[config.mk]
export PLATFORM = asap7
export DESIGN_NAME = mem_port_arbiter_flat
export DESIGN_NICKNAME = d
export VERILOG_FILES = /design/src/rtl/mem_port_arbiter_if.sv /design/src/rtl/mem_port_arbiter.sv /design/src/flat_wrapper.sv
export SDC_FILE = /design/constraint.sdc
export NUM_CORES = 1
export LEC_CHECK = 0
export ABC_CLOCK_PERIOD_IN_PS = 238
export BUFFER_PORTS_ARGS = -buffer_cell BUFx2_ASAP7_75t_R
export CAP_MARGIN = 20
export CORE_ASPECT_RATIO = 0.7
export CORE_MARGIN = 1
export CORE_UTILIZATION = 48
export CORNER = TC
export DETAILED_ROUTE_END_ITERATION = 16
export PLACE_DENSITY_LB_ADDON = 0.05
export SLEW_MARGIN = 30
export SYNTH_ARGS = -nofsm -noshare
export SYNTH_HDL_FRONTEND = slang
export SYNTH_SLANG_ARGS = --single-unit
[constraint.sdc]
# times in ps, capacitances in fF
create_clock -name clk -period 238 [get_ports clk]
set_clock_uncertainty 5 [all_clocks]
set_input_delay 23.8 -clock clk [delete_from_list [all_inputs] [get_ports clk]]
set_output_delay 23.8 -clock clk [all_outputs]
set_load 0.5 [all_outputs]
[src/rtl/mem_port_arbiter_if.sv]
// Bundle of the fetch port, data port and shared memory port around the arbiter.
// The arbiter uses the slave view; the core and memory together use the master view.
interface mem_port_arbiter_if #(
  parameter int ADDR_WIDTH = 16,
  parameter int DATA_WIDTH = 16
);
  logic                  if_req;
  logic [ADDR_WIDTH-1:0] if_addr;
  logic [DATA_WIDTH-1:0] if_rdata;
  logic                  if_valid;
  logic                  if_stall;

  logic                  dm_req;
  logic                  dm_we;
  logic [ADDR_WIDTH-1:0] dm_addr;
  logic [DATA_WIDTH-1:0] dm_wdata;
  logic [DATA_WIDTH-1:0] dm_rdata;
  logic                  dm_valid;
  logic                  dm_stall;

  logic                  mem_en;
  logic                  mem_we;
  logic [ADDR_WIDTH-1:0] mem_addr;
  logic [DATA_WIDTH-1:0] mem_wdata;
  logic [DATA_WIDTH-1:0] mem_rdata;

  modport slave (
    input  if_req, if_addr, dm_req, dm_we, dm_addr, dm_wdata, mem_rdata,
    output if_rdata, if_valid, if_stall, dm_rdata, dm_valid, dm_stall,
           mem_en, mem_we, mem_addr, mem_wdata
  );

  modport master (
    output if_req, if_addr, dm_req, dm_we, dm_addr, dm_wdata, mem_rdata,
    input  if_rdata, if_valid, if_stall, dm_rdata, dm_valid, dm_stall,
           mem_en, mem_we, mem_addr, mem_wdata
  );
endinterface

[src/rtl/mem_port_arbiter.sv]
// Shares one fixed-latency synchronous memory between the fetch and data ports,
// one outstanding access at a time, round-robin on conflicts.
module mem_port_arbiter #(
  parameter int ADDR_WIDTH  = 16,
  parameter int DATA_WIDTH  = 16,
  parameter int MEM_LATENCY = 1   // legal range 1..4
) (
  input  logic              clk,
  input  logic              rst_n,
  mem_port_arbiter_if.slave bus
);
  localparam int CNT_W = 3;

  typedef enum logic { IDLE, WAIT } state_t;
  typedef enum logic { PORT_IF, PORT_DM } port_t;

  state_t                state, state_nxt;
  port_t                 last_grant, grant_port;
  logic                  grant;
  logic                  done;
  logic                  op_we;
  logic                  if_elig, dm_elig;
  logic [CNT_W-1:0]      cnt, cnt_nxt;
  logic                  if_valid_q, dm_valid_q;
  logic [DATA_WIDTH-1:0] if_rdata_q, dm_rdata_q;
  logic                  mem_en_c, mem_we_c;
  logic [ADDR_WIDTH-1:0] mem_addr_c;
  logic [DATA_WIDTH-1:0] mem_wdata_c;

  // A port whose valid is up this cycle is masked so it cannot be regranted.
  assign if_elig = bus.if_req & ~if_valid_q;
  assign dm_elig = bus.dm_req & ~dm_valid_q;
  assign done    = (state == WAIT) && (cnt == CNT_W'(1));

  always_comb begin
    // NOTE: every signal written here gets a default first, so no path infers a latch.
    state_nxt   = state;
    cnt_nxt     = cnt;
    grant       = 1'b0;
    grant_port  = last_grant;
    mem_en_c    = 1'b0;
    mem_we_c    = 1'b0;
    mem_addr_c  = '0;
    mem_wdata_c = '0;
    case (state)
      IDLE: begin
        // Grants are suppressed while reset is asserted.
        if (rst_n && (if_elig || dm_elig)) begin
          grant = 1'b1;
          if (if_elig && dm_elig)
            grant_port = (last_grant == PORT_IF) ? PORT_DM : PORT_IF;
          else
            grant_port = dm_elig ? PORT_DM : PORT_IF;
          state_nxt = WAIT;
          cnt_nxt   = CNT_W'(MEM_LATENCY);
          mem_en_c  = 1'b1;
          if (grant_port == PORT_DM) begin
            mem_we_c    = bus.dm_we;
            mem_addr_c  = bus.dm_addr;
            mem_wdata_c = bus.dm_wdata;
          end else begin
            mem_addr_c  = bus.if_addr;
          end
        end
      end
      WAIT: begin
        cnt_nxt = cnt - CNT_W'(1);
        if (done) state_nxt = IDLE;
      end
    endcase
  end

  // NOTE: sequential state uses non-blocking assignments so every register samples pre-edge values.
  always_ff @(posedge clk) begin
    if (!rst_n) begin
      state      <= IDLE;
      cnt        <= '0;
      last_grant <= PORT_IF;
      op_we      <= 1'b0;
      if_valid_q <= 1'b0;
      dm_valid_q <= 1'b0;
      if_rdata_q <= '0;
      dm_rdata_q <= '0;
    end else begin
      state      <= state_nxt;
      cnt        <= cnt_nxt;
      if_valid_q <= 1'b0;
      dm_valid_q <= 1'b0;
      if (grant) begin
        last_grant <= grant_port;
        op_we      <= (grant_port == PORT_DM) && bus.dm_we;
      end
      // last_grant doubles as the owner of the access in flight.
      if (done) begin
        if (last_grant == PORT_IF) begin
          if_valid_q <= 1'b1;
          if_rdata_q <= bus.mem_rdata;
        end else begin
          dm_valid_q <= 1'b1;
          if (!op_we) dm_rdata_q <= bus.mem_rdata;
        end
      end
    end
  end

  assign bus.if_valid  = if_valid_q;
  assign bus.dm_valid  = dm_valid_q;
  assign bus.if_rdata  = if_rdata_q;
  assign bus.dm_rdata  = dm_rdata_q;
  assign bus.if_stall  = bus.if_req & ~if_valid_q;
  assign bus.dm_stall  = bus.dm_req & ~dm_valid_q;
  assign bus.mem_en    = mem_en_c;
  assign bus.mem_we    = mem_we_c;
  assign bus.mem_addr  = mem_addr_c;
  assign bus.mem_wdata = mem_wdata_c;
endmodule

[src/flat_wrapper.sv]
// flat-port wrapper written by rule: the top's interface ports become plain ports
module mem_port_arbiter_flat 
#(
  parameter int ADDR_WIDTH  = 16,
  parameter int DATA_WIDTH  = 16,
  parameter int MEM_LATENCY = 1                      
)
  (clk, rst_n, bus_if_req, bus_if_addr, bus_dm_req, bus_dm_we, bus_dm_addr, bus_dm_wdata, bus_mem_rdata, bus_if_rdata, bus_if_valid, bus_if_stall, bus_dm_rdata, bus_dm_valid, bus_dm_stall, bus_mem_en, bus_mem_we, bus_mem_addr, bus_mem_wdata);
  mem_port_arbiter_if #(.ADDR_WIDTH(ADDR_WIDTH), .DATA_WIDTH(DATA_WIDTH)) bus_i ();
  input  logic clk;
  input  logic rst_n;
  input wire logic [$bits(bus_i.if_req)-1:0] bus_if_req;
  input wire logic [$bits(bus_i.if_addr)-1:0] bus_if_addr;
  input wire logic [$bits(bus_i.dm_req)-1:0] bus_dm_req;
  input wire logic [$bits(bus_i.dm_we)-1:0] bus_dm_we;
  input wire logic [$bits(bus_i.dm_addr)-1:0] bus_dm_addr;
  input wire logic [$bits(bus_i.dm_wdata)-1:0] bus_dm_wdata;
  input wire logic [$bits(bus_i.mem_rdata)-1:0] bus_mem_rdata;
  output wire logic [$bits(bus_i.if_rdata)-1:0] bus_if_rdata;
  output wire logic [$bits(bus_i.if_valid)-1:0] bus_if_valid;
  output wire logic [$bits(bus_i.if_stall)-1:0] bus_if_stall;
  output wire logic [$bits(bus_i.dm_rdata)-1:0] bus_dm_rdata;
  output wire logic [$bits(bus_i.dm_valid)-1:0] bus_dm_valid;
  output wire logic [$bits(bus_i.dm_stall)-1:0] bus_dm_stall;
  output wire logic [$bits(bus_i.mem_en)-1:0] bus_mem_en;
  output wire logic [$bits(bus_i.mem_we)-1:0] bus_mem_we;
  output wire logic [$bits(bus_i.mem_addr)-1:0] bus_mem_addr;
  output wire logic [$bits(bus_i.mem_wdata)-1:0] bus_mem_wdata;
  assign bus_i.if_req = bus_if_req;
  assign bus_i.if_addr = bus_if_addr;
  assign bus_i.dm_req = bus_dm_req;
  assign bus_i.dm_we = bus_dm_we;
  assign bus_i.dm_addr = bus_dm_addr;
  assign bus_i.dm_wdata = bus_dm_wdata;
  assign bus_i.mem_rdata = bus_mem_rdata;
  assign bus_if_rdata = bus_i.if_rdata;
  assign bus_if_valid = bus_i.if_valid;
  assign bus_if_stall = bus_i.if_stall;
  assign bus_dm_rdata = bus_i.dm_rdata;
  assign bus_dm_valid = bus_i.dm_valid;
  assign bus_dm_stall = bus_i.dm_stall;
  assign bus_mem_en = bus_i.mem_en;
  assign bus_mem_we = bus_i.mem_we;
  assign bus_mem_addr = bus_i.mem_addr;
  assign bus_mem_wdata = bus_i.mem_wdata;
  mem_port_arbiter #(.ADDR_WIDTH(ADDR_WIDTH), .DATA_WIDTH(DATA_WIDTH), .MEM_LATENCY(MEM_LATENCY)) u_core (.clk(clk), .rst_n(rst_n), .bus(bus_i));
endmodule
==> results, run 1 <==
- By area the synthesized netlist is led by DFFHQNx1_ASAP7_75t_R 33%, OA211x2_ASAP7_75t_R 17%, AND3x1_ASAP7_75t_R 8.0%.
- Setup slack on the critical path of the routed design comes to -50.8 ps.
- The area growth from synthesis to layout is 39.0%.
- The path class of the tightest hold or removal check is input pin to flip-flop.
- The launching point of the worst reg2reg path is u_core.state.
- Power spread over the standard cell area amounts to 10000 nW/um^2.
- After clock tree synthesis, the clock-pin slew on the worst setup and hold paths is 37 ps.
- The count of pins over their slew limit was 0.
- Setup repair after global routing could not meet its margin everywhere.
- The startpoint of the most critical setup path is u_core.bus.dm_valid.
- The mean instance size in the synthesized netlist is 0.123 um^2.
- Pin placement for this block handled 139 I/O pins.
- For this run, the slowest stage of the critical path takes 68 ps.
- The checks that failed: setup timing.
- For this run, design rule violations remaining after detail routing come to 0.
- The post-synthesis sequential area ratio is 0.333.
- In this run the clock root is driven by a BUFx2_ASAP7_75t_R.
- The total placed instance area is 45.3 um^2.
- The violation count after the first detailed-routing iteration is 127.
- After detailed routing, the number of vias per cell comes to 7.04.
- The analysis attributes to cell leakage a power of 53.3 nW.
- The cell occurring most often along the worst timing path is BUFx3_ASAP7_75t_R.
- The top achievable clock speed is 3460 MHz.
- The cell count after synthesis is 285.
- The clock passes through at most 2 buffers.
- Counting tap cells, the placed design contains a total of 459 instances.
- The maximum level of the CTS H-tree is 2.
- The required time at the worst-slack endpoint is 209 ps.
- The initial core utilization is 0.492.
- The post-layout minimum cycle time is 289 ps.
- The number of sinks handled by clock tree synthesis is 40.
- In this run the worst path has a maximum fanout of 9.
- The dominant synthesized flop cell is DFFHQNx1_ASAP7_75t_R.
- In the global route stage, overall resource usage came out at 0.0980.
- The cell type contributing the most total cell area after synthesis is DFFHQNx1_ASAP7_75t_R.
- The number of buffers inserted during clock tree synthesis is 5.
- Once layout is done, the placed cells without fillers occupy 48.8 um^2.
- The data arrival at the endpoint of the critical path is 260 ps.
- The flow ran to the end, but the final reports show violations.
- STA classifies the critical path endpoint as a primary output.
- The slowest stage of the critical path belongs to the cell DFFHQNx1_ASAP7_75t_R.
- The first global-routing pass estimated 1450 um of wire.
- The final hold violation count was 0.
- Once detail routing completed, the nets flagged for antenna violations numbered 0.
- The number of max-capacitance violations reported is 0.
- The proportion of layout cells with a drive suffix above 1 is 0.599.
- The top-area cell type share of the netlist area is 0.333.
- The net count of the finished layout is 494.
- The mapped netlist covers 35.1 um^2.
- 0 antenna diodes ended up in the layout.
- The floorplan die area is 112 um^2.
- In the finished design, the share of the clock period the worst path needs comes to 1.21.
- The final weighted congestion in routability-driven placement is 0.568.
- The placed wire-length estimate is 711 um.
- The number of global-route vias before repair is 2979.
- VDD sags by at most 3580 uV.
- The die is 12.2 um wide.
- The count of synthesis-stage warnings from yosys is 1.
- The number of I/O port buffers is 138.
- The core area is 71.3 um^2.
- The worst hold path begins at bus_mem_rdata[1].
- The final core utilization is 0.684.
- The leftover overflow at the end of global routing is 0.
- The clock latency on the worst-skew pair is 54 ps.
- Measured along the y axis, the die boundary spans 9.15 um.
- The actual transition at the worst max-transition pin is 90.3 ps.
- The first detailed-routing pass took 3 iterations.
- Counting flops and latches in the post-synthesis netlist gives 40.
- The number of placement rows is 26.
- In the synthesized netlist the async set-or-reset flop fraction comes to 0.
- The post-synth net total is 354.
- The aggregate routed wire length is 941 um.
- The TritonCTS clock tree is built.
- Measured against its own limit, the worst slew margin works out to 0.718.
- Entering global routing, the biggest net connects 56 pins.
- The final number of setup-violating endpoints is 34.
- The final cell count without fillers is 478.
- The synthesized netlist contains 29 unique library cells.
- The via count of the routed design is 3367.
- The worst setup path is launched from a flip-flop.
- The critical path goes through BUFx3 > AO22x2 > BUFx6f > AND3x1 > AO21x1 > BUFx3.
- The worst setup path category is flip-flop to primary output.
- The detailed-route wire length per cell is 1.97 um.
[kinds of logic after synthesis]
group           share of synthesized area
flops                               0.333
buf+inv                             0.139
simple gates                        0.292
compound gates                      0.236
[metrics by stage]
stage	worst slack, ps	TNS [ps]	total power [mW]	hold WS [ps]
5_1_grt	-58.9	-1891	0.502	13.7
3_5_place_dp	-5.62	-77.8	0.377	45.0
3_3_place_gp	-2.22	-24.6	0.376	45.8
2_1_floorplan	11.7	0	0.332	25.7
4_1_cts	-49.1	-1554	0.485	0.338
6_report	-50.8	-1551	0.487	15.0
[path summary, 6_finish.rpt]
kind | end | slack [ps] | cells after the start
worst max register to register | u_core.bus.dm_rdata[5] | 5 | 4
worst min register to register | u_core.bus.if_rdata[3] | 70 | 2
worst min-delay path | u_core.bus.if_rdata[1] | 15 | 3
worst max-delay path | bus_mem_addr[12] | -51 | 6
[report_power, final]
part | leakage (nW) | internal (mW) | switching [mW]
Combinational | 43.7 | 0.0860 | 0.0747
Clock | 0.691 | 0.0384 | 0.0648
Sequential | 8.86 | 0.217 | 0.00691
[metal layers]
metal	GRT usage	routed length [um]	vias to the layer above
M1	-	-	1317
M2	0.250	393	1697
M3	0.152	357	280
M4	0.0354	123	73
M5	0.0471	66	0
M6	0	0	0
M7	0	0	-
[registers in the layout (all words and copies together) (netlist names)]
signal and flops:
u_core.bus.dm_rdata 16, u_core.cnt 3, u_core.op_we 1, u_core.last_grant 1, u_core.state 1, u_core.bus.if_rdata 16
u_core.bus.dm_valid 1, u_core.bus.if_valid 1
[Yosys cell counts, types with 6 or more instances]
master,instances
AND3x1_ASAP7_75t_R,32
INVx1_ASAP7_75t_R,43
AO21x1_ASAP7_75t_R,17
OR5x1_ASAP7_75t_R,16
BUFx6f_ASAP7_75t_R,6
BUFx3_ASAP7_75t_R,7
AND2x4_ASAP7_75t_R,10
OR4x1_ASAP7_75t_R,17
DFFHQNx1_ASAP7_75t_R,40
OA211x2_ASAP7_75t_R,51
BUFx2_ASAP7_75t_R,16
AND2x2_ASAP7_75t_R,10
[layout by cell type (no fill, tap or decap), drive strengths merged]
cell,netlist,layout
BUF,30,169
OR5,16,16
OR4,17,17
AND4,1,2
OR2,2,2
INV,44,45
AND3,32,32
DFFHQN,40,40
AO221,1,1
AO22,1,1
NOR2,2,2
OA211,51,51
AO32,1,1
AND2,20,20
AND5,2,2
OA21,1,1
NAND2,4,4
AOI21,1,1
AO31,1,1
OR3,1,1
AO21,17,17
[area by class of cell]
| type | count | area, um^2 |
|---|---|---|
| Fill cell | 406 | 22.5 |
| Tap cell | 52 | 1.52 |
| Timing Repair Buffer | 162 | 13.9 |
| Clock inverter | 1 | 0.0729 |
| Multi-Input combinational cell | 172 | 19.0 |
| Clock buffer | 7 | 0.598 |
| Inverter | 44 | 2.01 |
| Sequential cell | 40 | 11.7 |
[timing repair]
action | CTS | global route
setup endpoints to repair | 35 | 50
setup buffers | 5 | 1
resized for setup | 57 | 6
hold buffers | 1 | 1
pin swaps | 9 | 10
endpoints found under the hold margin | 1 | 1
gates cloned | 2 | 1
[critical path: cells and delay by family (launching register included)]
family	cells	cell delay [ps]
and+or+nand+nor	1	26
buffers and inverters	3	63
AOI/OAI and AO/OA	2	47
DFF	1	68
Note: power is estimated with default switching activity, not from simulation.
==> run 2: changes to the inputs <==
--- a/config.mk
+++ b/config.mk
@@ -8,13 +8,12 @@
 export ABC_CLOCK_PERIOD_IN_PS = 238
 export BUFFER_PORTS_ARGS = -buffer_cell BUFx2_ASAP7_75t_R
 export CAP_MARGIN = 20
-export CORE_ASPECT_RATIO = 0.7
+export CORE_ASPECT_RATIO = 0.75
 export CORE_MARGIN = 1
 export CORE_UTILIZATION = 48
 export CORNER = TC
 export DETAILED_ROUTE_END_ITERATION = 16
-export PLACE_DENSITY_LB_ADDON = 0.05
-export SLEW_MARGIN = 30
+export PLACE_DENSITY = 0.83
 export SYNTH_ARGS = -nofsm -noshare
 export SYNTH_HDL_FRONTEND = slang
 export SYNTH_SLANG_ARGS = --single-unit
==> run 2 against run 1 <==
Final cell count grew 0.84%; global-route usage is essentially flat; critical path type unchanged; the flow still finishes with violations (setup timing); setup slack lost 7.7 ps; maximum frequency shrank 2.6%.
==> results, run 2 (same netlist as run 1, synthesis figures left out) <==
- The initial utilization of the core area, before any placement, comes to 0.490.
- The final hold violation count came to 0.
- The post-CTS clock slew at the launch and capture registers of the worst setup and hold paths is 36 ps.
- The die outline height is 9.40 um.
- The flow ran to the end, but the final reports show violations.
- The final layout contains routed wiring with a total length of 965 um.
- The number of global-route vias before repair was 3058.
- The highest-delay cell along the critical path is DFFHQNx1_ASAP7_75t_R.
- The die covers 112 um^2.
- Walking the worst path, the cells encountered are BUFx3 > NAND2x2 > INVx4 > OA211x2 > BUFx6f > AND2x2 > BUFx2.
- Buffers placed on the I/O ports in this run total 138.
- The tool flagged a number of max-cap violations equal to 0.
- The kind of path behind the tightest hold check is input pin to flip-flop.
- The cell family contributing the most delay on the critical path is buffers and inverters.
- Setup violations remaining at the end of the flow were counted as 50.
- The final core utilization is 0.677.
- The aggregate global-route resource usage is 0.0983.
- The library cell used most frequently in the layout, excluding fill and tap cells, is BUFx2_ASAP7_75t_R.
- The worst setup path is launched from a flip-flop.
- In the global route stage, M3 resource usage came out at 0.162.
- TritonCTS built the clock tree.
- In this run the number of H-tree levels came out at 2.
- Setup total negative slack on the finished layout was measured at -1829 ps.
- The placed wire-length estimate is 704 um.
- The final clock period utilization by the worst path is 1.25.
- The most used routing layer in global routing is M2.
- In this run, CTS created clock tree buffers numbering 5.
- The core area is 71.6 um^2.
- The master cell of the clock root buffer is BUFx2_ASAP7_75t_R.
- The signed area change from the synthesized netlist to the final layout is 38.3%.
- The most critical setup path has its startpoint at u_core.bus.dm_valid.
- The worst setup path is of the flip-flop to primary output kind.
- In this run the remaining antenna-violating nets after routing total 0.
- Setup slack on the worst reg-to-reg path comes out at -6 ps.
- The fraction of M2 tracks used by global routing is 0.224.
- After detailed routing, the average wire length per cell comes to 2.00 um.
- The post-layout minimum cycle time is 296 ps.
- After detailed placement, the total cell area comes to 45.4 um^2.
- The via count of the routed design is 3464.
- Power comes to 0.484 mW.
- The number of buffer and inverter stages on the critical path is 4.
- The clock passes through at most 2 buffers.
- The die is 11.9 um wide.
- The worst hold path passes through 3 cells.
- The first routing iteration left 114 violations.
- The slack of the critical path is -58.4 ps.
- The capturing point of the worst reg2reg path is u_core.bus.dm_rdata[14].
- The placed cell count is 463.
- The I/O pin count is 139.
- For this run the aggregate overflow at the end of global routing stands at 0.
- After detailed routing, the number of remaining DRC violations is 0.
- The post-route cell area is 48.5 um^2.
- The headroom to the max-slew limit is 0.712.
- In this design, the stage delay of the slowest critical-path cell is 60 ps.
- The number of fillers in the final layout is 392.
- The number of antenna diodes in the final layout is 0.
- The mean number of vias per cell is 7.19.
- The data arrival at the endpoint of the critical path is 268 ps.
- In this run the critical register-to-register path is launched from u_core.cnt[1].
- Derived from the worst setup path, the maximum achievable clock frequency is 3370 MHz.
- The startpoint identified for the worst hold timing path is bus_mem_rdata[1].
- The final weighted congestion in routability-driven placement is 0.600.
- Before antenna repair, the detailed router went through 4 iterations.
- Wire segments on M4 add up to 155 um in the final route.
- For hold timing, the worst endpoint is u_core.bus.if_rdata[1].
- The checks that failed: setup timing.
- Summed over all nets, wire length on M3 after detailed routing comes to 386 um.
- The final cell count without fillers is 482.
- In the layout the commonest cells are 134 x BUFx2_ASAP7_75t_R, 51 x OA211x2_ASAP7_75t_R, 41 x INVx1_ASAP7_75t_R, 40 x DFFHQNx1_ASAP7_75t_R, 32 x AND3x1_ASAP7_75t_R.
- The later pin in the worst-skew pair is clocked with a latency of 52 ps.
- Entering global routing, the biggest net connects 56 pins.
- The routed length on M2 is 341 um.
- The worst setup path is captured at a primary output.
- The required time at the worst-slack endpoint is 209 ps.
- The M4 global-route usage is 0.0480.
- The worst supply voltage drop on vdd is 3370 uV.
- Of the cells placed in the final design, the portion with a size suffix greater than 1 is 0.600.
- The actual transition at the worst max-transition pin is 92.1 ps.
- Setup repair after global routing could not meet its margin everywhere.
- For this design, the sink count on the clock tree is 40.
- The net count of the finished layout is 497.
- After floorplanning, the core was divided into 27 placement rows.
- Summed over all cells, the static leakage comes to 51.2 nW.
- At the placement stage, the worst setup path has a slack of -3.43 ps.
- The number of cell instances on the worst register-to-register path is 4.
- The count of pins over their slew limit is 0.
- The largest driver fanout on the critical path is 9.
- The power density over the cells is 9980 nW/um^2.
- Across all hold checks on the routed design, the worst slack comes to 15.8 ps.
- The first global-routing pass estimated 1420 um of wire.
-- run 2: changes by cell type in the layout (fill, tap and decap cells not counted), moves of 2 or more --
| cell | change |
|---|---|
| BUFx3_ASAP7_75t_R | -17 |
| AND2x2_ASAP7_75t_R | +5 |
| AND2x4_ASAP7_75t_R | -5 |
| BUFx2_ASAP7_75t_R | +21 |
| BUFx6f_ASAP7_75t_R | -4 |
| INVx3_ASAP7_75t_R | -2 |
-- run 2: worst max-delay path by stage --
| stage | depth (start not counted) | to | slack (ps) |
|---|---|---|---|
| floorplan | 5 | bus_mem_wdata[10] | 12 |
| global placement | 5 | bus_mem_wdata[3] | 0.4 |
| detailed placement | 5 | bus_mem_addr[12] | -3 |
| CTS | 7 | bus_mem_wdata[15] | -57 |
| global route | 7 | bus_mem_wdata[3] | -69 |
| finish | 7 | bus_mem_wdata[3] | -58 |
-- run 2: report_power, final --
group | internal [mW] | switching (mW)
Combinational | 0.0850 | 0.0759
Sequential | 0.217 | 0.00798
Clock | 0.0367 | 0.0620
-- run 2: final cells by class --
type / instances / area (um^2) / share of cell area
well taps: 54 / 1.57 / 0.0325
inverters: 44 / 2.00 / 0.0412
flip-flops and latches: 40 / 11.7 / 0.240
clock buffers: 7 / 0.598 / 0.0123
multi-input cells: 175 / 19.3 / 0.399
repair buffers: 162 / 13.3 / 0.275
-- run 2: what timing repair did --
action,in CTS,in global routing
hold endpoints to repair,1,0
gates resized for setup,31,6
endpoints found under the setup margin,35,66
setup buffers,4,0
pin swaps,7,3
hold buffers,2,0
cloned,2,4
-- run 2: tightest hold or removal path, delay by kind of cell --
family / cells / cell delay (ps)
buffers and inverters: 1 / 14
AO/OA/AOI/OAI: 1 / 22
AND/OR/NAND/NOR: 1 / 14
-- run 2: per-layer routing --
metal,vias up,part of all wire
M7,-,0
M6,0,0
M5,2,0.084
M4,93,0.16
M3,325,0.40
M2,1714,0.35
M1,1330,-
==> run 3: changes to the inputs <==
--- a/config.mk
+++ b/config.mk
@@ -10,10 +10,10 @@
 export CAP_MARGIN = 20
 export CORE_ASPECT_RATIO = 0.75
 export CORE_MARGIN = 1
-export CORE_UTILIZATION = 48
+export CORE_UTILIZATION = 40
 export CORNER = TC
 export DETAILED_ROUTE_END_ITERATION = 16
-export PLACE_DENSITY = 0.83
+export PLACE_DENSITY = 0.71
 export SYNTH_ARGS = -nofsm -noshare
 export SYNTH_HDL_FRONTEND = slang
 export SYNTH_SLANG_ARGS = --single-unit
==> run 3 against run 2 <==
The run ends with hold timing, setup timing unresolved; maximum frequency decreased by 0.30%; total power increased by 8.7%; sequential share of layout area about the same; worst hold slack got worse by 16 ps; clock power increased by 47%; first-iteration DRC count increased by 7.0%; critical endpoint is now bus_mem_wdata[15].
==> results, run 3 (same netlist as run 1, synthesis figures left out) <==
- The run finished, with violations left.
- The final reports fail on hold timing, setup timing.
- In this run the most critical hold path is launched from bus_dm_we.
- Clock tree synthesis inserted a total of 5 buffers.
- The maximum level of the CTS H-tree is 2.
- The worst register-to-register path begins at u_core.state.
- The net count of the finished layout is 495.
- The aggregate routed wire length is 963 um.
- Internal power comes to 0.381 mW.
- The number of placement rows is 29.
- Port buffering added 138 buffers.
- The sum of M4 wire segment lengths after detailed routing is 138 um.
- Power spread over the standard cell area amounts to 10800 nW/um^2.
- After filler insertion, the fill cell instance count of the layout stands at 491.
- The finished layout holds 485 standard cells, fillers aside.
- The startpoint of the most critical setup path is u_core.bus.dm_valid.
- The length of routed M3 wiring is 382 um.
- Counting tap cells, the placed design contains a total of 466 instances.
- Using the TritonRoute via totals, the vias-per-cell ratio works out to 7.01.
- The post-layout minimum cycle time is 297 ps.
- The share of total power dissipated in the clock network is 0.276.
- The placed wire-length estimate is 718 um.
- Setup repair after global routing could not meet its margin everywhere.
- The net load switching power is 0.146 mW.
- At the placement stage, the worst setup path has a slack of -2.93 ps.
- The repair_antennas step left the layout with diodes totalling 0.
- For this configuration, the core starts out at a cell density of 0.417.
- The detailed router finished its first iteration with 122 violations.
- The TritonCTS clock tree is built.
- The reg-to-reg setup timing slack is 4 ps.
- The post-route cell area is 48.6 um^2.
- No sink is reached through more buffers than the 2 on the longest clock path.
- After detailed routing, the average wire length per cell comes to 1.99 um.
- Once layout is complete, the utilization of the core stands at 0.578.
- The number of global-route vias before repair is 3108.
- The signed area change from the synthesized netlist to the final layout is 38.5%.
- The actual transition at the worst max-transition pin is 92.5 ps.
- In this run the worst path has a maximum fanout of 10.
- CTS saw 40 sinks.
- The via count of the routed design is 3399.
- The region available for standard cell placement spans 84.1 um^2.
- The clock latency on the worst-skew pair is 55 ps.
- The leftover overflow at the end of global routing is 0.
- Clock-pin slew was measured on the worst setup and hold paths at 24 ps.
- The count of pins over their slew limit is 0.
- The library cell used most frequently in the layout, excluding fill and tap cells, is BUFx2_ASAP7_75t_R.
- The die is 12.8 um wide.
- The final number of setup-violating endpoints is 34.
- The first-pass detailed-route iteration total is 4.
- The die outline height is 10.1 um.
- The aggregate global-route resource usage is 0.0857.
- The worst setup path category is flip-flop to primary output.
- STA puts the critical path data required time at 209 ps.
- Once routing completed, OpenROAD measured the worst setup slack at -59.3 ps.
- The number of max-capacitance violations reported is 0.
- The share of total power dissipated in sequential elements is 0.425.
- The worst setup path is launched from a flip-flop.
- The floorplan die area is 130 um^2.
- Across all hold checks on the routed design, the worst slack comes to -0.0796 ps.
- The kind of path behind the tightest hold check is input pin to flip-flop.
- The final clock period utilization by the worst path is 1.25.
- The combinational group share of total power is 0.299.
- In the final routing, the length of wire on M2 measures 378 um.
- The worst supply voltage drop on vdd is 5740 uV.
- Of the cells placed in the final design, the portion with a size suffix greater than 1 is 0.595.
- The master cell of the clock root buffer is BUFx4_ASAP7_75t_R.
- The congestion estimate from routability-driven global placement came to 0.608.
- Setup total negative slack on the finished layout was measured at -1781 ps.
- The residual antenna-violating net count after detailed routing is 0.
- The first global-routing pass estimated 1460 um of wire.
- During I/O placement, the number of pins put on the boundary was 139.
- The data arrival at the endpoint of the critical path is 269 ps.
- The static power due to leakage is 51.6 nW.
- STA classifies the critical path endpoint as a primary output.
- Headroom to the max-slew limit came out at 0.711.
- Of the total power, the share spent switching nets is 0.277.
- Summing all placed instances gives a cell area of 45.5 um^2.
- The library cells used most frequently in the layout, excluding fill and tap cells, are 128 x BUFx2_ASAP7_75t_R, 51 x OA211x2_ASAP7_75t_R, 42 x INVx1_ASAP7_75t_R, 40 x DFFHQNx1_ASAP7_75t_R, 32 x AND3x1_ASAP7_75t_R.
- In the routed design, unresolved DRC markers number 0.
- Entering global routing, the biggest net connects 56 pins.
- The final hold violation count is 1.
- The top achievable clock speed is 3360 MHz.
[run 3: cell count changes in the layout (fill, tap and decap cells not counted), sizes merged]
cell / previous run / this run
AND4: 3 / 2
AND5: 3 / 2
BUF: 169 / 170
OA21: 1 / 2
OR2: 3 / 2
[run 3: through the flow]
| stage | power (mW) | hold WS [ps] |
|---|---|---|
| 3_5_place_dp | 0.377 | 45.4 |
| 3_3_place_gp | 0.377 | 44.6 |
| 5_1_grt | 0.541 | 0.197 |
| 6_report | 0.527 | -0.0796 |
| 2_1_floorplan | 0.332 | 25.7 |
| 4_1_cts | 0.524 | 0.325 |
[run 3: per-layer routing]
layer | up-vias | share of wire | global-route usage
M7 | - | 0 | 0
M5 | 0 | 0.066 | 0.0362
M2 | 1708 | 0.39 | 0.200
M1 | 1321 | - | -
M3 | 296 | 0.40 | 0.143
M4 | 74 | 0.14 | 0.0428
M6 | 0 | 0 | 0
[run 3: worst paths after layout]
path / endpoint / cells past startpoint
worst max-delay path: bus_mem_wdata[15] / 7
worst max register to register: u_core.bus.dm_rdata[11] / 4
worst min register to register: u_core.bus.if_rdata[3] / 2
worst min-delay path: u_core.op_we / 3
[run 3: cell type report]
| type | count | area, um^2 | area share |
|---|---|---|---|
| well taps | 58 | 1.69 | 0.0348 |
| flip-flops and latches | 40 | 11.7 | 0.240 |
| clock buffers | 8 | 1.04 | 0.0213 |
| multi-input cells | 173 | 18.8 | 0.387 |
| inverters | 44 | 1.98 | 0.0408 |
| repair buffers | 162 | 13.4 | 0.276 |
[run 3: what timing repair did]
item                       in CTS  in global routing
resized for setup              27                  2
setup endpoints to repair      35                 50
hold endpoints to repair        1                  0
cloned                          2                  2
hold buffers                    1                  0
setup buffers                   5                  1
pin swaps                       0                  2
[run 3: power by group through the flow]
stage               combinational [mW]  sequential [mW]  clock [mW]
finish                           0.157            0.224       0.145
global route                     0.165            0.225       0.152
CTS                              0.155            0.224       0.146
detailed placement               0.145            0.232           0
global placement                 0.144            0.232           0
floorplan                        0.101            0.232           0
[run 3: worst max-delay path, cell delays in order (launching register included)]
cell and delay (ps):
DFFHQNx1_ASAP7_75t_R 57, BUFx3_ASAP7_75t_R 25, NAND2x2_ASAP7_75t_R 15, INVx4_ASAP7_75t_R 8, OA211x2_ASAP7_75t_R 43, BUFx12f_ASAP7_75t_R 23
AND2x2_ASAP7_75t_R 21, BUFx2_ASAP7_75t_R 18
